This design was run with modified .lib files in place of the original ASAP7 PDK's. Gate delays, capacitances and power were changed (see the excerpt below), so these are not the results of the original ASAP7. The PDK's .lef, .gds and wire RC files are unchanged.

==> src/rtl/bus_arbiter.sv <==
// Merges the core's fetch and data ports onto one memory port, one transaction at a time; 2-cycle minimum latency.
// Requesters hold valid until data_ok, memory stalls REQ via addr_ok; data has priority, fetch wins after two passes.
module bus_arbiter #(
  parameter int ADDR_W = 64,
  parameter int DATA_W = 64
) (
  input  logic              clk,
  input  logic              rst,
  input  logic              ireq_valid,
  input  logic [ADDR_W-1:0] ireq_addr,
  output logic              iresp_addr_ok,
  output logic              iresp_data_ok,
  output logic [31:0]       iresp_data,
  input  logic              dreq_valid,
  input  logic [ADDR_W-1:0] dreq_addr,
  input  logic [2:0]        dreq_size,
  input  logic [7:0]        dreq_strobe,
  input  logic [DATA_W-1:0] dreq_data,
  output logic              dresp_addr_ok,
  output logic              dresp_data_ok,
  output logic [DATA_W-1:0] dresp_data,
  output logic              mreq_valid,
  output logic [ADDR_W-1:0] mreq_addr,
  output logic [2:0]        mreq_size,
  output logic [7:0]        mreq_strobe,
  output logic [DATA_W-1:0] mreq_data,
  input  logic              mresp_addr_ok,
  input  logic              mresp_data_ok,
  input  logic [DATA_W-1:0] mresp_data
);

  localparam logic [1:0] S_IDLE = 2'd0;
  localparam logic [1:0] S_REQ  = 2'd1;
  localparam logic [1:0] S_WAIT = 2'd2;
  localparam logic [1:0] S_DONE = 2'd3;

  localparam logic [1:0] OWN_NONE = 2'd0;
  localparam logic [1:0] OWN_I    = 2'd1;
  localparam logic [1:0] OWN_D    = 2'd2;

  localparam logic [1:0] STARVE_MAX = 2'd2;

  typedef struct packed {
    logic [ADDR_W-1:0] addr;
    logic [2:0]        size;
    logic [7:0]        strobe;
    logic [DATA_W-1:0] data;
  } mreq_t;

  logic [1:0] state;
  logic [1:0] state_nxt;
  logic [1:0] owner;
  logic [1:0] starve_cnt;
  mreq_t      lat;
  logic       grant_i;
  logic       grant_d;
  logic       capture;

  always_comb begin
    state_nxt = state;
    grant_i   = 1'b0;
    grant_d   = 1'b0;
    capture   = 1'b0;
    case (state)
      S_IDLE: begin
        // Data wins unless the fetch has already been passed over twice.
        if (dreq_valid && !(ireq_valid && starve_cnt == STARVE_MAX)) begin
          grant_d   = 1'b1;
          state_nxt = S_REQ;
        end else if (ireq_valid) begin
          grant_i   = 1'b1;
          state_nxt = S_REQ;
        end
      end
      S_REQ: begin
        if (mresp_addr_ok) begin
          if (mresp_data_ok) begin
            capture   = 1'b1;
            state_nxt = S_DONE;
          end else begin
            state_nxt = S_WAIT;
          end
        end
      end
      S_WAIT: begin
        if (mresp_data_ok) begin
          capture   = 1'b1;
          state_nxt = S_DONE;
        end
      end
      S_DONE:  state_nxt = S_IDLE;
      default: state_nxt = S_IDLE;
    endcase
  end

  always_ff @(posedge clk or negedge rst) begin
    if (!rst) begin
      state         <= S_IDLE;
      owner         <= OWN_NONE;
      starve_cnt    <= 2'd0;
      lat           <= '0;
      mreq_valid    <= 1'b0;
      iresp_addr_ok <= 1'b0;
      iresp_data_ok <= 1'b0;
      iresp_data    <= '0;
      dresp_addr_ok <= 1'b0;
      dresp_data_ok <= 1'b0;
      dresp_data    <= '0;
    end else begin
      state      <= state_nxt;
      mreq_valid <= (state_nxt == S_REQ);

      if (grant_d) begin
        owner      <= OWN_D;
        lat.addr   <= dreq_addr;
        lat.size   <= dreq_size;
        lat.strobe <= dreq_strobe;
        lat.data   <= dreq_data;
        if (!ireq_valid) begin
          starve_cnt <= 2'd0;
        end else if (starve_cnt != STARVE_MAX) begin
          starve_cnt <= starve_cnt + 2'd1;
        end
      end else if (grant_i) begin
        owner      <= OWN_I;
        lat.addr   <= ireq_addr;
        lat.size   <= 3'd2;
        lat.strobe <= 8'h00;
        lat.data   <= '0;
        starve_cnt <= 2'd0;
      end

      // Pulses are launched on the capture edge, so they land exactly in DONE.
      iresp_addr_ok <= capture && (owner == OWN_I);
      iresp_data_ok <= capture && (owner == OWN_I);
      dresp_addr_ok <= capture && (owner == OWN_D);
      dresp_data_ok <= capture && (owner == OWN_D);

      if (capture && owner == OWN_D) begin
        dresp_data <= mresp_data;
      end
      if (capture && owner == OWN_I) begin
        iresp_data <= lat.addr[2] ? mresp_data[DATA_W-1 -: 32] : mresp_data[31:0];
      end
    end
  end

  assign mreq_addr   = lat.addr;
  assign mreq_size   = lat.size;
  assign mreq_strobe = lat.strobe;
  assign mreq_data   = lat.data;

endmodule

==> config.mk <==
export PLATFORM = asap7
export DESIGN_NAME = bus_arbiter
export DESIGN_NICKNAME = d
export VERILOG_FILES = /design/src/rtl/bus_arbiter.sv
export SDC_FILE = /design/constraint.sdc
export NUM_CORES = 1
export LEC_CHECK = 0
export ABC_AREA = 1
export BC_NLDM_LIB_FILES = /design/modified/asap7sc7p5t_AO_RVT_FF_nldm_211120.lib /design/modified/asap7sc7p5t_INVBUF_RVT_FF_nldm_220122.lib /design/modified/asap7sc7p5t_OA_RVT_FF_nldm_211120.lib /design/modified/asap7sc7p5t_SIMPLE_RVT_FF_nldm_211120.lib /design/modified/asap7sc7p5t_SEQ_RVT_FF_nldm_220123.lib
export BUFFER_PORTS_ARGS = -buffer_cell BUFx4_ASAP7_75t_R
export CAP_MARGIN = 25
export CORE_ASPECT_RATIO = 0.8
export CORE_UTILIZATION = 45
export CORNER = BC
export DETAILED_ROUTE_END_ITERATION = 8
export GPL_TIMING_DRIVEN = 0
export HOLD_SLACK_MARGIN = 3.0
export PLACE_DENSITY = 0.73
export SLEW_MARGIN = 20
export SYNTH_ARGS = -nofsm -noshare
export SYNTH_HDL_FRONTEND = slang
export SYNTH_SLANG_ARGS = --single-unit
export TNS_END_PERCENT = 30
==> constraint.sdc <==
# times in ps, capacitances in fF
create_clock -name clk -period 190 [get_ports clk]
set_clock_uncertainty 5 [all_clocks]
set_input_delay 57 -clock clk [delete_from_list [all_inputs] [get_ports clk]]
set_output_delay 57 -clock clk [all_outputs]
set_load 2 [all_outputs]
==> asap7_excerpts/config.mk <==
# Some lines of asap7/config.mk
# A value set with ?= is a default, which the design's own settings replace.
export DONT_USE_CELLS          = *x1p*_ASAP7* *xp*_ASAP7*
export DONT_USE_CELLS          += SDF* ICG*
export IO_PLACER_H             ?= M4
export IO_PLACER_V             ?= M5
export PLACE_DENSITY ?= 0.60
export MIN_ROUTING_LAYER       ?= M2
export MIN_CLK_ROUTING_LAYER   ?= M4
export MAX_ROUTING_LAYER       ?= M7
==> asap7_excerpts/tech.lef <==
# Some lines of asap7/lef/asap7_tech_1x_201209.lef
LAYER M2
  TYPE ROUTING ;
  DIRECTION HORIZONTAL ;
  WIDTH 0.018 ;
  PITCH 0.045 0.036 ;
END M2
LAYER M3
  TYPE ROUTING ;
  DIRECTION VERTICAL ;
  PITCH 0.036 ;
  WIDTH 0.018 ;
END M3
LAYER M4
  TYPE ROUTING ;
  DIRECTION HORIZONTAL ;
  PITCH 0.048 ;
  WIDTH 0.024 ;
END M4
LAYER M5
  TYPE ROUTING ;
  DIRECTION VERTICAL ;
  PITCH 0.048 ;
  WIDTH 0.024 ;
END M5
LAYER M6
  TYPE ROUTING ;
  DIRECTION HORIZONTAL ;
  PITCH 0.064 ;
  WIDTH 0.032 ;
END M6
LAYER M7
  TYPE ROUTING ;
  DIRECTION VERTICAL ;
  PITCH 0.064 ;
  WIDTH 0.032 ;
  TYPE ROUTING ;
  DIRECTION VERTICAL ;
END M7
# Some lines of asap7/lef/asap7sc7p5t_28_R_1x_220121a.lef
SITE asap7sc7p5t
  CLASS CORE ;
  SIZE 0.054 BY 0.270 ;
END asap7sc7p5t
==> asap7_excerpts/setRC.tcl <==
# Some lines of asap7/setRC.tcl
# Resistance in kohm and capacitance in fF, per um of wire. Final timing uses extracted values instead.
set_layer_rc -layer M2 -resistance 4.62311E-02 -capacitance 1.84542E-01
set_layer_rc -layer M3 -resistance 3.63251E-02 -capacitance 1.53955E-01
set_layer_rc -layer M4 -resistance 2.03083E-02 -capacitance 1.89434E-01
set_layer_rc -layer M5 -resistance 1.93005E-02 -capacitance 1.71593E-01
set_layer_rc -layer M6 -resistance 1.18619E-02 -capacitance 1.76146E-01
set_layer_rc -layer M7 -resistance 1.25311E-02 -capacitance 1.47030E-01
set_wire_rc -signal -resistance 3.23151E-02 -capacitance 1.73323E-01
set_wire_rc -clock -resistance 5.13971E-02 -capacitance 1.44549E-01
==> asap7_excerpts/modified/cells.lib <==
/* modified .lib (not the original values) */
/* An excerpt, not the whole library; the values are the modified ones that the flow read. It holds,
   for a selection of cell families, the type with the most instances after synthesis (run 1). It
   also covers part of the worst setup path after synthesis (run 1). Some of that path's arcs have
   their delay table, with only the index points near the path's slews and loads. The other tables
   are samples, cut to their first index points. Units and nominal conditions, the same in each
   file, are given once. Other cells, attributes and tables are omitted. */
/* /design/modified/asap7sc7p5t_AO_RVT_FF_nldm_211120.lib (modified) */
library (asap7sc7p5t_AO_RVT_FF_nldm_211120) {
  delay_model : table_lookup;
  capacitive_load_unit (1,ff);
  leakage_power_unit : "1pW";
  time_unit : "1ps";
  voltage_unit : "1V";
  nom_voltage : 0.77;
  lu_table_template (delay_template_7x7_x1) {
    variable_1 : input_net_transition;
    variable_2 : total_output_net_capacitance;
  }
  cell (AO21x1_ASAP7_75t_R) {
    area : 0.08748;
    leakage_power () {
      value : 47.5688;
    }
    pin (Y) {
      direction : output;
      function : "(A1 * A2) + (B)";
      timing () {
        related_pin : "A1";
        timing_sense : positive_unate;
        timing_type : combinational;
        cell_rise (delay_template_7x7_x1) {
          index_1 ("5, 10, 20");
          index_2 ("0.72, 1.44");
          values ( \
            "13.7822, 16.3247", \
            "14.7635, 17.3102", \
            "16.3883, 18.9815" \
          );
        }
      }
    }
    pin (A1) {
      direction : input;
      capacitance : 0.713009;
    }
    pin (A2) {
      direction : input;
      capacitance : 0.729299;
    }
    pin (B) {
      direction : input;
      capacitance : 0.729632;
    }
  }
}
/* /design/modified/asap7sc7p5t_INVBUF_RVT_FF_nldm_220122.lib (modified) */
library (asap7sc7p5t_INVBUF_RVT_FF_nldm_211120) {
  lu_table_template (delay_template_7x7_x1) {
    variable_1 : input_net_transition;
    variable_2 : total_output_net_capacitance;
  }
  power_lut_template (power_template_7x7_x1) {
    variable_1 : input_transition_time;
    variable_2 : total_output_net_capacitance;
  }
  cell (BUFx2_ASAP7_75t_R) {
    area : 0.0729;
    leakage_power () {
      value : 43.4893;
    }
    pin (Y) {
      direction : output;
      function : "A";
    }
    pin (A) {
      direction : input;
      capacitance : 0.565501;
    }
  }
  cell (BUFx3_ASAP7_75t_R) {
    area : 0.08748;
    pin (Y) {
      direction : output;
      function : "A";
      timing () {
        related_pin : "A";
        timing_sense : positive_unate;
        timing_type : combinational;
        cell_rise (delay_template_7x7_x1) {
          index_1 ("5, 10, 20, 40");
          index_2 ("5.76, 11.52, 23.04, 46.08");
          values ( \
            "17.947, 23.8464, 35.26, 57.8962", \
            "19.6075, 25.4984, 36.9136, 59.5463", \
            "22.6378, 28.4809, 39.8999, 62.5497", \
            "26.7072, 32.6528, 44.0212, 66.683" \
          );
        }
      }
    }
    pin (A) {
      direction : input;
      capacitance : 0.679643;
    }
  }
  cell (INVx1_ASAP7_75t_R) {
    area : 0.04374;
    leakage_power () {
      value : 15.6558;
    }
    pin (Y) {
      direction : output;
      function : "!A";
      timing () {
        related_pin : "A";
        timing_sense : negative_unate;
        timing_type : combinational;
        cell_rise (delay_template_7x7_x1) {
          index_1 ("5, 10, 20");
          index_2 ("0.72, 1.44");
          values ( \
            "3.80956, 5.2581", \
            "4.89367, 6.49158", \
            "6.42789, 8.5504" \
          );
        }
      }
      internal_power () {
        related_pin : "A";
        rise_power (power_template_7x7_x1) {
          index_1 ("5, 10, 20");
          index_2 ("0.72, 1.44");
          values ( \
            "0.19202, 0.197763", \
            "0.184883, 0.188339", \
            "0.187376, 0.188726" \
          );
        }
      }
    }
    pin (A) {
      direction : input;
      capacitance : 0.868319;
    }
  }
}
/* /design/modified/asap7sc7p5t_OA_RVT_FF_nldm_211120.lib (modified) */
library (asap7sc7p5t_OA_RVT_FF_nldm_211120) {
  lu_table_template (delay_template_7x7_x1) {
    variable_1 : input_net_transition;
    variable_2 : total_output_net_capacitance;
  }
  power_lut_template (power_template_7x7_x1) {
    variable_1 : input_transition_time;
    variable_2 : total_output_net_capacitance;
  }
  cell (OAI21x1_ASAP7_75t_R) {
    area : 0.11664;
    leakage_power () {
      value : 43.0401;
    }
    pin (Y) {
      direction : output;
      function : "(!A1 * !A2) + (!B)";
      timing () {
        related_pin : "A1";
        timing_sense : negative_unate;
        timing_type : combinational;
        cell_rise (delay_template_7x7_x1) {
          index_1 ("5, 10, 20, 40");
          index_2 ("0.72, 1.44");
          values ( \
            "5.10815, 6.39183", \
            "6.11678, 7.38032", \
            "7.80007, 9.36292", \
            "10.089, 12.1218" \
          );
        }
      }
      timing () {
        related_pin : "A2";
        timing_sense : negative_unate;
        timing_type : combinational;
        cell_fall (delay_template_7x7_x1) {
          index_1 ("10, 20, 40");
          index_2 ("0.72, 1.44");
          values ( \
            "4.71673, 5.77733", \
            "5.60493, 6.80331", \
            "6.81283, 8.29319" \
          );
        }
      }
      internal_power () {
        related_pin : "B";
        when : "(!A1 * A2)";
        rise_power (power_template_7x7_x1) {
          index_1 ("5, 10");
          index_2 ("0.72, 1.44");
          values ( \
            "0.354181, 0.36103", \
            "0.345977, 0.350109" \
          );
        }
      }
    }
    pin (A1) {
      direction : input;
      capacitance : 1.36313;
    }
    pin (A2) {
      direction : input;
      capacitance : 1.18681;
    }
    pin (B) {
      direction : input;
      capacitance : 1.51678;
    }
  }
}
/* /design/modified/asap7sc7p5t_SIMPLE_RVT_FF_nldm_211120.lib (modified) */
library (asap7sc7p5t_SIMPLE_RVT_FF_nldm_250407) {
  lu_table_template (delay_template_7x7) {
    variable_1 : input_net_transition;
    variable_2 : total_output_net_capacitance;
  }
  cell (AND2x2_ASAP7_75t_R) {
    area : 0.08748;
    cell_leakage_power : 78.595;
    leakage_power () {
      value : 78.595;
    }
    pin (Y) {
      direction : output;
      function : "(A * B)";
      timing () {
        related_pin : "A";
        timing_sense : positive_unate;
        timing_type : combinational;
        cell_rise (delay_template_7x7) {
          index_1 ("5, 10, 20");
          index_2 ("1.44, 2.88, 5.76");
          values ( \
            "15.3928, 18.0285, 22.5751", \
            "16.4202, 19.0534, 23.594", \
            "18.2538, 20.901, 25.455" \
          );
        }
      }
    }
    pin (A) {
      direction : input;
      capacitance : 0.656011;
    }
    pin (B) {
      direction : input;
      capacitance : 0.669333;
    }
  }
  cell (NAND2x1_ASAP7_75t_R) {
    area : 0.08748;
    cell_leakage_power : 48.9253;
    leakage_power () {
      value : 48.9253;
    }
    pin (Y) {
      direction : output;
      function : "(!A) + (!B)";
      timing () {
        related_pin : "A";
        timing_sense : negative_unate;
        timing_type : combinational;
        cell_rise (delay_template_7x7) {
          index_1 ("5, 10");
          index_2 ("1.44, 2.88, 5.76");
          values ( \
            "8.97662, 12.5574, 19.5915", \
            "10.4955, 14.1007, 21.1607" \
          );
        }
      }
    }
    pin (A) {
      direction : input;
      capacitance : 1.20846;
    }
    pin (B) {
      direction : input;
      capacitance : 1.21022;
    }
  }
  cell (NOR2x1_ASAP7_75t_R) {
    area : 0.08748;
    cell_leakage_power : 32.111;
    leakage_power () {
      value : 32.111;
    }
    pin (Y) {
      direction : output;
      function : "(!A * !B)";
      timing () {
        related_pin : "A";
        timing_sense : negative_unate;
        timing_type : combinational;
        cell_rise (delay_template_7x7) {
          index_1 ("5, 10");
          index_2 ("1.44, 2.88, 5.76");
          values ( \
            "6.49394, 9.26006, 14.7282", \
            "7.4515, 10.2315, 15.7172" \
          );
        }
      }
      timing () {
        related_pin : "B";
        timing_sense : negative_unate;
        timing_type : combinational;
        cell_fall (delay_template_7x7) {
          index_1 ("10, 20");
          index_2 ("0.72, 1.44, 2.88");
          values ( \
            "5.24937, 6.71352, 9.30861", \
            "6.51961, 8.45561, 11.5516" \
          );
        }
      }
    }
    pin (A) {
      direction : input;
      capacitance : 1.02407;
    }
    pin (B) {
      direction : input;
      capacitance : 1.03794;
    }
  }
  cell (OR2x2_ASAP7_75t_R) {
    area : 0.08748;
    cell_leakage_power : 65.1474;
    leakage_power () {
      value : 65.1474;
    }
    pin (Y) {
      direction : output;
      function : "(A) + (B)";
      timing () {
        related_pin : "A";
        timing_sense : positive_unate;
        timing_type : combinational;
        cell_rise (delay_template_7x7) {
          index_1 ("5, 10");
          index_2 ("1.44, 2.88, 5.76");
          values ( \
            "17.8546, 20.7987, 25.9889", \
            "19.8055, 22.742, 27.9417" \
          );
        }
      }
    }
    pin (A) {
      direction : input;
      capacitance : 0.545413;
    }
    pin (B) {
      direction : input;
      capacitance : 0.54344;
    }
  }
  cell (TIEHIx1_ASAP7_75t_R) {
    area : 0.04374;
    cell_leakage_power : 0.639986;
    leakage_power () {
      value : 0.639986;
    }
    pin (H) {
      direction : output;
      function : "1";
    }
  }
}
/* /design/modified/asap7sc7p5t_SEQ_RVT_FF_nldm_220123.lib (modified) */
library (asap7sc7p5t_SEQ_RVT_FF_nldm_220123) {
  lu_table_template (delay_template_7x7) {
    variable_1 : input_net_transition;
    variable_2 : total_output_net_capacitance;
  }
  power_lut_template (passive_power_template_7x1) {
    variable_1 : input_transition_time;
  }
  cell (DFFASRHQNx1_ASAP7_75t_R) {
    area : 0.37908;
    leakage_power () {
      value : 81.9885;
    }
    pin (QN) {
      direction : output;
      function : "IQN";
      timing () {
        related_pin : "CLK";
        timing_sense : non_unate;
        timing_type : rising_edge;
        cell_rise (delay_template_7x7) {
          index_1 ("5, 10");
          index_2 ("0.72, 1.44");
          values ( \
            "26.5996, 29.1426", \
            "27.6905, 30.2407" \
          );
        }
      }
    }
    pin (CLK) {
      direction : input;
      capacitance : 0.457868;
      internal_power () {
        when : "(!D * !RESETN * !SETN * !QN)";
        rise_power (passive_power_template_7x1) {
          index_1 ("5, 10");
          values ( \
            "0.41478, 0.408778" \
          );
        }
      }
    }
    pin (D) {
      direction : input;
      capacitance : 0.56732;
    }
    pin (RESETN) {
      direction : input;
      capacitance : 0.730647;
    }
    pin (SETN) {
      direction : input;
      capacitance : 1.05966;
    }
    ff (IQN,IQNN) {
      clear : "!SETN";
      clocked_on : "CLK";
      next_state : "!D";
      preset : "!RESETN";
    }
  }
}
(results with the modified .lib)
==> After elaboration in Yosys (flattened, before gate mapping) <==
Cells that the tools add are included.
{ "classes": {"n_addsub": 1, "eq_ne": 9, "mux": 23, "reduce_logical": 8} }
{ "ops": {"columns": ["cell", "n"], "rows": [
  ["$mux 139", 2],
  ["$mux 32", 1],
  ["$mux 2", 10],
  ["$eq 2x2->1 const B", 4],
  ["$mux 1", 8],
  ["$pmux 2 s4", 1],
  ["$eq 2x1->1 const B", 3],
  ["$logic_and 1x1->1", 4],
  ["$ne 3x2->1 const B", 1],
  ["$add 2x1->2 const B", 1],
  ["$logic_not 2->1", 1],
  ["$ne 2x2->1 const B", 1],
  ["$pmux 1 s2", 1],
  ["$reduce_and 2->1", 1],
  ["$reduce_bool 2->1", 1],
  ["$logic_not 1->1", 1]
]} }
{ "totals": {"register_bits": 244, "inputBits": 273, "out_inout_bits": 240, "wordCells": 53} }

==> Longest topological paths before layout <==
Gate-level depths: netlist (run 1).
{ "logic_depth": {"word_depth": 8, "mapped_depth": 9, "ltp_nobuf": 6} }

==> Least setup slack after synthesis (run 1) <==
No wires, ideal clock.
{ "synth_timing": {"path_type": "input-to-reg", "from": "input port ireq_valid", "to": "register lat (netlist bit mreq_addr[10])", "setup_ps": 10.6, "arrival_ps": 150.1, "t_required_ps": 174.4, "path_slack_ps": 24.3, "stages": 7, "n_path_buf": 2, "path_cell_list": "NAND2x1 NOR2x1 NOR2x1 BUFx3 BUFx3 OAI21x1 OAI21x1"} }
{ "synth_between": {"elab_chain_len": 6, "word_cells_on_any_way": 10, "classes_between": "mux (6); reduce/logical (4)"} }
{ "synth_lines": {"columns": ["element", "line", "rtl"], "rows": [
  ["start: declaration", "9", "input logic ireq_valid,"],
  ["$logic_and 1x1->1", "67", "if (dreq_valid && !(ireq_valid && starve_cnt == STARVE_MAX)) begin"],
  ["$logic_not 1->1", "67", null],
  ["$logic_and 1x1->1", "67", null],
  ["$mux 1", "67", null],
  ["$mux 1", "64", "case (state)"],
  ["$mux 139 / $reduce_bool 2->1 (equally long branches)", null, null],
  ["end: declaration", "54", "mreq_t lat;"]
]} }
Parallel ways exist; a longest one is shown, timed or not.
A chain may end at the register's enable or synchronous reset.

==> Worst setup path after layout (run 1) <==
{ "layout_timing": {"from": "register dresp_data_ok", "to": "output port dresp_data_ok"} }
{ "layout_lines": {"columns": ["element", "line", "rtl"], "rows": [
  ["start: declaration", "20", "output logic dresp_data_ok,"],
  ["start signal: assignment", "137", "dresp_data_ok <= capture && (owner == OWN_D);"]
]} }
No word-level cell between the ends.

==> Cells and area after synthesis (run 1), for the excerpt's cell types <==
{ "synth_cell_usage": {"columns": ["cell", "n", "total_area_um2"], "rows": [
  ["INVx1", 381, 16.665],
  ["OAI21x1", 322, 37.558],
  ["DFFASRHQNx1", 244, 92.496],
  ["NOR2x1", 102, 8.923],
  ["NAND2x1", 67, 5.861],
  ["AO21x1", 33, 2.887],
  ["BUFx2", 30, 2.187],
  ["BUFx3", 28, 2.449],
  ["AND2x2", 1, 0.087],
  ["OR2x2", 1, 0.087],
  ["TIEHIx1", 1, 0.044],
  ["types not in the excerpt (14)", 117, 18.356],
  ["all cells", 1327, 187.601]
]} }

==> Slew, load and delay along the worst setup path after synthesis (run 1) <==
No wires, ideal clock.
{ "synth_path_start": {"path_type": "input-to-reg", "input_arrival_ps": 57.0} }
{ "synth_arcs": {"columns": ["cell", "pins", "edges", "input_transition_ps", "fanout", "output_load_fF", "arc_delay_ps", "out_arrival_ps"], "rows": [
  ["NAND2x1", "A->Y", "fall->rise", 0.0, 2, 2.51, 10.1, 67.1],
  ["NOR2x1", "B->Y", "rise->fall", 18.6, 1, 1.02, 7.1, 74.2],
  ["NOR2x1", "A->Y", "fall->rise", 9.8, 2, 2.36, 9.2, 83.4],
  ["BUFx3", "A->Y", "rise->rise", 13.8, 10, 8.82, 23.9, 107.3],
  ["BUFx3", "A->Y", "rise->rise", 23.0, 10, 11.85, 29.4, 136.7],
  ["OAI21x1", "A2->Y", "rise->fall", 29.8, 1, 1.35, 7.4, 144.1],
  ["OAI21x1", "A1->Y", "fall->rise", 11.3, 1, 0.57, 6.1, 150.1]
]} }
{ "synth_capture": {"arrival_ps": 150.1, "t_required_ps": 174.4, "path_slack_ps": 24.3} }

(results with the modified .lib)
==> results by group, run 1 <==
STA
  – Final worst-path cycle share: 1.040
  – Tmin final: 197.7 ps
  – Fin. Hold Viols: 0
  – Slew @ Worst Pin: about 150 ps
  – Max Freq: 5.059 GHz
  – Slew margin rel.: 0.5425
  – Fin Setup TNS: -18.07 ps
  – Final setup margin: -7.651 ps
  – Pins Over Slew Limit: 0
  – WHS: 9.501 ps
  – Setup Viol. Count Final: 5
  – RSZ-0062 raised after global routing: yes

CTS
  – Clk buf depth: 3
  – CTS tree: done
  – # clock sinks: 244
  – Clock Latency Late Sink: around 69 ps
  – Clock slew at reported path FFs: about 16 ps
  – Clk root buf: BUFx8
  – Cts bufs inserted: 14
  – H-tree levels: 1

Pwr
  – Leakage: about 77 nW
  – Power per standard cell area: 46230 nW/um^2
  – Power, Total: approximately 14 mW
  – Peak VDD IR: 12700 uV

Worst setup path
  – WS Path Type: reg2out
  – Startpoint types: flop
  – Worst Setup End Kind: output pin
  – Req. time, crit path: 128 ps
  – Arr. time, crit path: approximately 140 ps
  – CP Max Fanout: 2

Yosys
  – Synthesized area: around 190 um^2
  – YS warnings: 1
  – Cells after synthesis: between 1000 and 1500
  – Syn Area/Cell: 0.1414 um^2
  – Register area share after synthesis: 0.4930
  – Distinct cells, synth: 25
  – Number of synthesized register bits: roughly 240

Placement
  – DP HPWL: about 4.2 mm
  – Cell Area, Placed: 255.1 um^2
  – I/O Buffers: ~500
  – RD Place Congestion: 0.5833
  – Worst Setup Slack post-DPL: -13.76 ps

Routing
  – Drt first pass iters: 4
  – Wire length on M4: 859 um
  – Post-Route WL: 5.649 mm
  – M3 wire length: 2.583 mm
  – Per-cell routed wire length: 2.160 um
  – Vias: about 16000
  – DR iter-0 viols: around 170
  – Routed Antenna Nets: 0
  – WL M2: 1.824 mm
  – Via-per-instance ratio: 6.259
  – DRC: 0

Cells and area
  – Area Growth Syn to Fin: 59.78%
  – Design area: approximately 300 um^2
  – Nets: 2746
  – Antenna diodes: 0
  – Share of layout cells above drive strength 1: 0.4272

Floorplanning
  – Core footprint: about 410 um^2
  – Die height: 20.26 um
  – Die width: about 25 um
  – Initial core utilization: 0.4551
  – Number of I/O pins: 513
  – Area of the die: 503.0 um^2
  – Row cnt: between 60 and 70

Global route
  – Vias in the first global route: between 15000 and 20000
  – GRT Util Overall: 0.1321
  – Remaining Overflow, GRT: 0
  – Largest net degree at the start of global routing: 99
  – First-pass GRT wire length: 8.465 mm

Run
  – Max Cap Violations: 0

Min path
  – Hold Path Class: in2reg

Outcome
  – Failing checks: setup timing
  – Status: complete, but fails checks
[flip-flops by register name, summed over array words and instances, names as in the netlist, 2 cells and up]
signal	count
dresp_data	64
mreq_addr	64
mreq_data	64
iresp_data	32
mreq_strobe	8
mreq_size	3
owner	2
starve_cnt	2
state	2
[worst paths after layout]
path | cells after the start | start | slack, ps | end
min in group asynchronous | 2 | rst | 16 | dresp_data[27]$_DFFE_PN0P_
max in group asynchronous | 3 | rst | 50 | mreq_addr[7]$_DFFE_PN0P_
min | 3 | ireq_valid | 10 | starve_cnt[0]$_DFFE_PN0P_
max | 3 | dresp_data_ok$_DFF_PN0_ | -8 | dresp_data_ok
max reg2reg | 9 | state[0]$_DFF_PN0_ | 8 | mreq_addr[60]$_DFFE_PN0P_
min reg2reg | 1 | mreq_strobe[1]$_DFFE_PN0P_ | 23 | mreq_strobe[1]$_DFFE_PN0P_
[cell usage after synthesis, drive strengths merged]
master     number  area, um^2
INV           386       17.04
OAI21         322       37.56
DFFASRHQN     244       92.50
NOR2          105       9.360
BUF            84       9.973
OAI22          76       11.08
NAND2          67       5.861
AO21           33       2.887
NAND3           2      0.4520
NOR3            2      0.3208
OA21            2      0.2041
AND2            1     0.08748
OA22            1      0.1458
OR2             1     0.08748
TIEHI           1     0.04374
[report_power, final]
part / internal (mW) / total, mW / switching [mW]
Combinational: 3.59 / 8.09 / 4.49
Clock: 0.557 / 1.20 / 0.647
Sequential: 4.01 / 4.56 / 0.555
Total: 8.16 / 13.9 / 5.69
[final cells by class]
class                      instances  area, um^2
buffer                            82       9.987
clock buffer                      21       5.074
clock inverter                     3      0.2041
fill                            1994       112.5
inverter                         386       17.80
multi-input combinational        612       68.04
sequential                       244       92.50
tap                              134       3.907
tie                              244       10.67
timing repair buffer             889       91.56
[what timing repair did]
| action | CTS | global route |
|---|---|---|
| setup endpoints to repair | 239 | 280 |
| hold buffers | 267 | 1 |
| endpoints found under the hold margin | 203 | 3 |
| pin swaps | 0 | 0 |
| setup buffers | 56 | 51 |
| resized for setup | 336 | 178 |
| cloned | 0 | 0 |
[layer usage]
| layer | track usage | vias to the layer above | share of wire |
|---|---|---|---|
| M7 | 0 | - | 0 |
| M6 | 0.0002491 | 2 | 0.00018 |
| M5 | 0.04813 | 4 | 0.067 |
| M4 | 0.07143 | 323 | 0.15 |
| M3 | 0.2541 | 1286 | 0.46 |
| M2 | 0.2796 | 8674 | 0.32 |
| M1 | - | 6078 | - |
[critical path: stages, from the launching register on]
cell and delay (ps):
DFFASRHQNx1 29, INVx1 8, BUFx3 15, BUFx6f 13
[cell families after synthesis]
group / count (synthesis) / synth area share
buffers and inverters: 470 / 0.1440
AND/OR/NAND/NOR: 178 / 0.08619
flip-flops: 244 / 0.4930
AO/OA/AOI/OAI: 434 / 0.2765
other: 1 / 0.0002332
[placed cells by master, fill, tap and decap left out, drive strengths merged, types with 33 or more instances in the layout]
cell type  count
OAI21        322
NOR2         105
BUF          992
AO21          33
OAI22         76
TIEHI        244
DFFASRHQN    244
INV          389
NAND2         67
[metrics by stage]
| step | cells | utilization |
|---|---|---|
| 6_report | 2615 | 0.7271 |
| 5_1_grt | 2615 | 0.7271 |
| 4_1_cts | 2565 | 0.7057 |
| 3_5_place_dp | 2218 | 0.6188 |
| 3_3_place_gp | 2216 | 0.6171 |
| 2_1_floorplan | 1570 | - |
(Power assumes the default switching activity.)
==> inputs of run 2 (changes only) <==
- ABC_AREA: 1 -> unset
- CAP_MARGIN: 25 -> 10
- PLACE_DENSITY: 0.73 -> 0.75
- clock period: 190 -> 210 ps (I/O delays scaled with it)
(results with the modified .lib)
==> results by group, run 2 <==
Floorplanning
  – Area of the die: 443.7 um^2 (was 503.0 um^2)
  – Core footprint: 355.3 um^2 (was 412.2 um^2)
  – Number of I/O pins: 513 (unchanged)
  – Die height: 19.04 um (was 20.26 um)
  – Die width: 23.30 um (was 24.83 um)
  – Row cnt: 62 (was 67)
  – Initial core utilization: 0.4598 (was 0.4551)

Cells and area
  – Design area: 263.8 um^2 (was 299.8 um^2)
  – Share of layout cells above drive strength 1: 0.5273 (was 0.4272)
  – Commonest non-fill, non-tap cell in the layout: BUFx4 (was INVx1)
  – Nets: 2381 (was 2746)
  – Storage element area: 92.50 um^2 (unchanged)
  – Util after Layout: 0.7427 (was 0.7271)
  – Fillers: 1609 (was 1994)
  – Most frequent cells in the layout: BUFx4 (276), INVx1 (245), DFFASRHQNx1 (244), TIEHIx1 (244), BUFx6f (242) (was INVx1 (330), OAI21x1 (322), BUFx2 (299))
  – Area Growth Syn to Fin: 61.51% (was 59.78%)
  – Finished Layout Cells: 2252 (was 2615)
  – Area of the multi-input gates: 53.44 um^2 (was 68.04 um^2)
  – Antenna diodes: 0 (unchanged)

STA
  – Slew @ Worst Pin: 161.7 ps (was 146.4 ps)
  – Tmin final: ~210 ps
  – Setup Viol. Count Final: 2 (was 5)
  – Slew margin rel.: 0.4947 (was 0.5425)
  – Final setup margin: -1.837 ps (was -7.651 ps)
  – WHS: 8.828 ps (was 9.501 ps)
  – Fin Setup TNS: -3.381 ps (was -18.07 ps)
  – Final worst-path cycle share: 1.009
  – RSZ-0062 raised after global routing: yes (unchanged)
  – Max Freq: 4.721 GHz
  – Pins Over Slew Limit: 0 (unchanged)
  – Fin. Hold Viols: 0 (unchanged)

Worst setup path
  – Crit-path cells: INVx1 -> BUFx3 -> BUFx6f (unchanged)
  – Delay-heaviest family, CP: buffers and inverters (unchanged)
  – WP buf/inv: 3 (unchanged)
  – Arr. time, crit path: 144 ps (was 136 ps)
  – Slowest stage delay, CP: 29 ps (about the same)
  – Worst Setup End Kind: output pin (unchanged)
  – R2r startpoint: state[0]$_DFF_PN0_ (unchanged)
  – Slowest-stage cell, CP: DFFASRHQNx1 (unchanged)
  – WS Path Type: reg2out (unchanged)
  – CP Max Fanout: 2 (unchanged)
  – Critical Path Source: iresp_data_ok$_DFF_PN0_ (was dresp_data_ok$_DFF_PN0_)
  – Startpoint types: flop (unchanged)
  – Req. time, crit path: 142 ps (was 128 ps)

Yosys
  – Synth top area share: 0.5662 (was 0.4930)
  – Async SR Flop Fraction: 1.000 (unchanged)
  – Synthesized area: 163.4 um^2 (was 187.6 um^2)
  – Most frequent cell after synthesis: INVx1 (unchanged)
  – Predominant post-synthesis flop cell: DFFASRHQNx1 (unchanged)
  – Top post-synthesis cells by count: INVx1 (246), DFFASRHQNx1 (244), AO21x1 (186) (was INVx1 (381), OAI21x1 (322), DFFASRHQNx1 (244))
  – Cell taking the most area after synthesis: DFFASRHQNx1 (unchanged)
  – Distinct cells, synth: 23 (was 25)
  – Number of synthesized register bits: 244 (unchanged)
  – Area contributors post-synth: DFFASRHQNx1 (57%), AO21x1 (10%), INVx1 (6.6%) (was DFFASRHQNx1 (49%), OAI21x1 (20%), INVx1 (8.9%))
  – YS warnings: 1 (unchanged)
  – Register area share after synthesis: 0.5662 (was 0.4930)
  – Cells after synthesis: 1111 (was 1327)
  – Syn Area/Cell: 0.1470 um^2 (was 0.1414 um^2)

Placement
  – Cell Area, Placed: 230.6 um^2 (was 255.1 um^2)
  – Worst Setup Slack post-DPL: -17.52 ps (was -13.76 ps)
  – DP HPWL: 4.096 mm (was 4.198 mm)
  – Inst Count DP: 1992 (was 2218)
  – I/O Buffers: 512 (unchanged)
  – RD Place Congestion: 0.6042 (was 0.5833)

CTS
  – CTS tree: done (unchanged)
  – Clock Latency Late Sink: 82 ps (was 69 ps)
  – Clock slew at reported path FFs: 14 ps (was 16 ps)
  – H-tree levels: 1 (unchanged)
  – # clock sinks: 244 (unchanged)
  – Clk root buf: BUFx4 (was BUFx8)
  – Clk buf depth: 3 (unchanged)
  – Cts bufs inserted: 27 (was 14)

Outcome
  – Status: complete, but fails checks (unchanged)
  – Failing checks: setup timing (unchanged)

Routing
  – DRC: 0 (unchanged)
  – Via-per-instance ratio: 6.434 (was 6.259)
  – Drt first pass iters: 3 (was 4)
  – DR iter-0 viols: 467 (was 173)
  – Post-Route WL: 5.454 mm (was 5.649 mm)
  – Per-cell routed wire length: 2.422 um (was 2.160 um)
  – Routed Antenna Nets: 0 (unchanged)
  – Vias: 14490 (was 16367)

Global route
  – First-pass GRT wire length: 7.726 mm (was 8.465 mm)
  – GRT Util Overall: 0.1402 (was 0.1321)
  – Vias in the first global route: 13899 (was 15800)
  – Largest net degree at the start of global routing: 107 (was 99)
  – Remaining Overflow, GRT: 0 (unchanged)

Pwr
  – Flop pwr share: 0.354 (was 0.329)
  – Comb pwr share: 0.537 (was 0.584)
  – Leakage: 75.34 nW (was 76.82 nW)
  – Clock share of power: 0.109 (was 0.087)
  – P_sw: 3.756 mW (was 5.695 mW)
  – Power, Total: 11.35 mW (was 13.86 mW)
  – Sw Ratio: 0.3310 (was 0.4110)
  – Peak VDD IR: 24660 uV (was 12700 uV)
  – Power per standard cell area: 43010 nW/um^2 (was 46230 nW/um^2)
  – Internal Power: 7.591 mW (was 8.162 mW)

Min path
  – HP Start: ireq_addr[26] (was ireq_valid)
  – Hold Path Class: in2reg (unchanged)

Run
  – Max Cap Violations: 0 (unchanged)
==> run 2: repair_timing <==
action | in CTS | in global routing
setup buffers | 10 | 18
hold buffers | 142 | 42
hold endpoints to repair | 175 | 42
gates resized for setup | 204 | 266
endpoints found under the setup margin | 198 | 237
==> run 2: final timing paths <==
| check | end | cells past startpoint | slack [ps] |
|---|---|---|---|
| hold reg to reg | starve_cnt[0]$_DFFE_PN0P_ | 1 | 26 |
| hold / removal | mreq_addr[26]$_DFFE_PN0P_ | 3 | 9 |
| min in group asynchronous | mreq_data[29]$_DFFE_PN0P_ | 3 | 14 |
| setup reg to reg | mreq_addr[56]$_DFFE_PN0P_ | 7 | 9 |
| max in group asynchronous | mreq_size[1]$_DFFE_PN0P_ | 5 | 28 |
| setup / recovery | iresp_data_ok | 3 | -2 |
==> run 2: cell type report <==
type                    count  share of cell area
clock buffers              46             0.02702
well taps                 124             0.01370
plain buffers              71             0.02470
clock inverters             3           0.0006631
repair buffers            726              0.2992
flip-flops and latches    244              0.3506
multi-input cells         547              0.2025
inverters                 247             0.04111
tie cells                 244             0.04045
==> run 2: power groups by stage <==
stage          Sequential, mW  Clock, mW  Combinational, mW
5_1_grt                  4.05       1.30               6.31
4_1_cts                  4.01       1.24               5.49
3_5_place_dp             4.06          0               5.22
2_1_floorplan            4.02          0               3.42
6_report                 4.02       1.24               6.09
3_3_place_gp             4.06          0               5.18
==> run 2: worst min-delay path, stage by stage <==
cell and delay, ps:
BUFx4 17, AO21x1 17, OA21x2 8
==> run 2: kinds of logic (layout without fill, tap and decap cells) <==
| kind of cell | count (synthesis) | count (layout) | share of synthesized area |
|---|---|---|---|
| simple gates | 139 | 139 | 0.07462 |
| compound gates | 408 | 408 | 0.2525 |
| buf+inv | 319 | 1093 | 0.1064 |
| flops | 244 | 244 | 0.5662 |
| other cells | 1 | 244 | 0.0002678 |
==> run 2: routing by layer <==
layer | routed length [um] | vias to the layer above | track usage | part of all wire
M1 | - | 5274 | - | -
M2 | 1653 | 7596 | 0.2946 | 0.30
M3 | 2406 | 1267 | 0.2482 | 0.44
M4 | 972 | 353 | 0.09494 | 0.18
M5 | 423 | 0 | 0.06556 | 0.078
M6 | 0 | 0 | 0 | 0
M7 | 0 | - | 0 | 0
==> inputs of run 3 (changes only) <==
- ABC_AREA: unset -> 1
- PLACE_DENSITY: 0.75 -> 0.73
(results with the modified .lib)
==> results by group, run 3 (synthesis results as in run 1) <==
Routing
  – Post-Route WL: 5.266 mm (was 5.454 mm)
  – DR iter-0 viols: 183 (was 467)
  – Drt first pass iters: 4 (was 3)
  – Vias: 14777 (was 14490)
  – DRC: 0 (unchanged)
  – Routed Antenna Nets: 0 (unchanged)
  – Via-per-instance ratio: 6.375 (was 6.434)
  – Per-cell routed wire length: 2.272 um (was 2.422 um)

CTS
  – H-tree levels: 1 (unchanged)
  – Clock slew at reported path FFs: 17 ps (was 14 ps)
  – Cts bufs inserted: 14 (was 27)
  – Clk root buf: BUFx8 (was BUFx4)
  – Clock Latency Late Sink: 69 ps (was 82 ps)
  – # clock sinks: 244 (unchanged)
  – CTS tree: done (unchanged)
  – Clk buf depth: 3 (unchanged)

Worst setup path
  – Crit-path cells: INVx1 -> BUFx3 -> BUFx6f (unchanged)
  – Startpoint types: flop (unchanged)
  – Worst reg-to-reg setup slack: 27 ps (was 9 ps)
  – Req. time, crit path: 142 ps (about the same)
  – Reg2reg end: mreq_addr[55]$_DFFE_PN0P_ (was mreq_addr[56]$_DFFE_PN0P_)
  – Worst r2r path cells: 9 (was 7)
  – R2r startpoint: state[0]$_DFF_PN0_ (unchanged)
  – Worst Setup End Kind: output pin (unchanged)
  – CP Max Fanout: 2 (unchanged)
  – Arr. time, crit path: 135 ps (was 144 ps)
  – WS Path Type: reg2out (unchanged)
  – Slowest-stage cell, CP: DFFASRHQNx1 (unchanged)
  – Slowest stage delay, CP: 29 ps (about the same)

Cells and area
  – Fillers: 2244 (was 1609)
  – Area Growth Syn to Fin: 41.82% (was 61.51%)
  – Antenna diodes: 0 (unchanged)
  – Area of the multi-input gates: 68.04 um^2 (was 53.44 um^2)
  – Util after Layout: 0.6454 (was 0.7427)
  – Share of layout cells above drive strength 1: 0.3265 (was 0.5273)
  – Storage element area: 92.50 um^2 (unchanged)
  – Nets: 2449 (was 2381)
  – Commonest non-fill, non-tap cell in the layout: BUFx4 (unchanged)
  – Finished Layout Cells: 2318 (was 2252)
  – Most frequent cells in the layout: BUFx4 (509), INVx1 (380), OAI21x1 (322) (was BUFx4 (276), INVx1 (245), DFFASRHQNx1 (244), TIEHIx1 (244), BUFx6f (242))

Global route
  – Vias in the first global route: 14273 (was 13899)
  – Largest net degree at the start of global routing: 99 (was 107)
  – Remaining Overflow, GRT: 0 (unchanged)
  – First-pass GRT wire length: 7.925 mm (was 7.726 mm)
  – GRT Util Overall: 0.1249 (was 0.1402)

Pwr
  – Peak VDD IR: 10170 uV (was 24660 uV)
  – Comb pwr share: 0.530 (was 0.537)
  – Sw Ratio: 0.4197 (was 0.3310)
  – P_sw: 4.643 mW (was 3.756 mW)
  – Internal Power: 6.420 mW (was 7.591 mW)
  – Leakage: 61.85 nW (was 75.34 nW)
  – Clock share of power: 0.099 (was 0.109)
  – Flop pwr share: 0.371 (was 0.354)
  – Power per standard cell area: 41580 nW/um^2 (was 43010 nW/um^2)

Floorplanning
  – Die width: 24.83 um (was 23.30 um)
  – Initial core utilization: 0.4551 (was 0.4598)
  – Row cnt: 67 (was 62)
  – Die height: 20.26 um (was 19.04 um)
  – Area of the die: 503.0 um^2 (was 443.7 um^2)
  – Core footprint: 412.2 um^2 (was 355.3 um^2)
  – Number of I/O pins: 513 (unchanged)

Min path
  – Worst Hold Depth: 3 (unchanged)
  – HP Start: dreq_data[10] (was ireq_addr[26])
  – Hold Path Class: in2reg (unchanged)
  – Hold EP: mreq_data[10]$_DFFE_PN0P_ (was mreq_addr[26]$_DFFE_PN0P_)

Placement
  – DP HPWL: 4.198 mm (was 4.096 mm)
  – Inst Count DP: 2218 (was 1992)
  – I/O Buffers: 512 (unchanged)
  – RD Place Congestion: 0.5833 (was 0.6042)

STA
  – RSZ-0062 raised after global routing: no (was yes)
  – Tmin final: 202.8 ps (was 211.8 ps)
  – Setup Viol. Count Final: 0 (was 2)
  – Final worst-path cycle share: 0.9658 (was 1.009)
  – Max Freq: 4.930 GHz (was 4.721 GHz)
  – Fin. Hold Viols: 0 (unchanged)
  – Slew @ Worst Pin: 160.4 ps (was 161.7 ps)
  – Pins Over Slew Limit: 0 (unchanged)
  – Slew margin rel.: 0.4989 (was 0.4947)

Outcome
  – Status: complete, no violations (was complete, but fails checks)

Run
  – Max Cap Violations: 0 (unchanged)
[run 3: metrics by stage]
step                      area [um^2]  total power [mW]  setup slack, ps  hold WS, ps  TNS (ps)
after floorplan                 198.2             8.101            38.28        21.84         0
after global placement          254.4             9.966           -63.10        22.50     -9500
after detailed placement        255.1             10.00           0.2370        22.47         0
after CTS                       265.1             11.12           0.2912        3.041         0
after global routing            266.1             11.44           0.6080        3.011         0
final                           266.1             11.06            7.173        4.861         0
[run 3: final cells by class]
type                       count  share of cell area
clock inverter                 3           0.0007672
tap                          134             0.01469
tie                          244             0.04011
inverter                     386             0.06412
timing repair buffer         592              0.2208
multi-input combinational    612              0.2558
sequential                   244              0.3477
clock buffer                  21             0.01907
buffer                        82             0.03699
[run 3: power groups by stage]
stage / clock (mW) / sequential [mW] / combinational (mW)
floorplan: 0 / 4.11 / 3.99
global placement: 0 / 4.16 / 5.80
detailed placement: 0 / 4.16 / 5.85
CTS: 1.11 / 4.11 / 5.90
global route: 1.15 / 4.15 / 6.14
finish: 1.09 / 4.11 / 5.86
[run 3: worst max-delay path, delay by kind of cell, from the launching register on]
| family | cells | cell delay (ps) |
|---|---|---|
| buffers and inverters | 3 | 34 |
| flip-flops | 1 | 29 |
[run 3: metal layers]
layer	GRT usage	vias up	wire, um	share of wire
M2	0.2646	7857	1729	0.33
M1	-	5484	-	-
M7	0	-	2	0.00038
M5	0.05566	8	425	0.081
M6	0.0006228	2	4	0.00076
M3	0.2229	1107	2261	0.43
M4	0.07991	319	843	0.16
[run 3: how the worst max path moves through the flow]
stage                              from                         to
6_report        dresp_data_ok$_DFF_PN0_              dresp_data_ok
5_1_grt         dresp_data_ok$_DFF_PN0_              dresp_data_ok
4_1_cts        mreq_addr[2]$_DFFE_PN0P_               mreq_addr[2]
3_5_place_dp                 ireq_valid   mreq_addr[3]$_DFFE_PN0P_
3_3_place_gp                        rst  mreq_data[31]$_DFFE_PN0P_
2_1_floorplan                ireq_valid  mreq_addr[10]$_DFFE_PN0P_
[run 3: repair_timing]
item                                    CTS  global route
endpoints found under the hold margin    61            15
endpoints found under the setup margin    3             2
setup buffers                             1             0
gates resized for setup                   7             2
hold buffers                             62            15
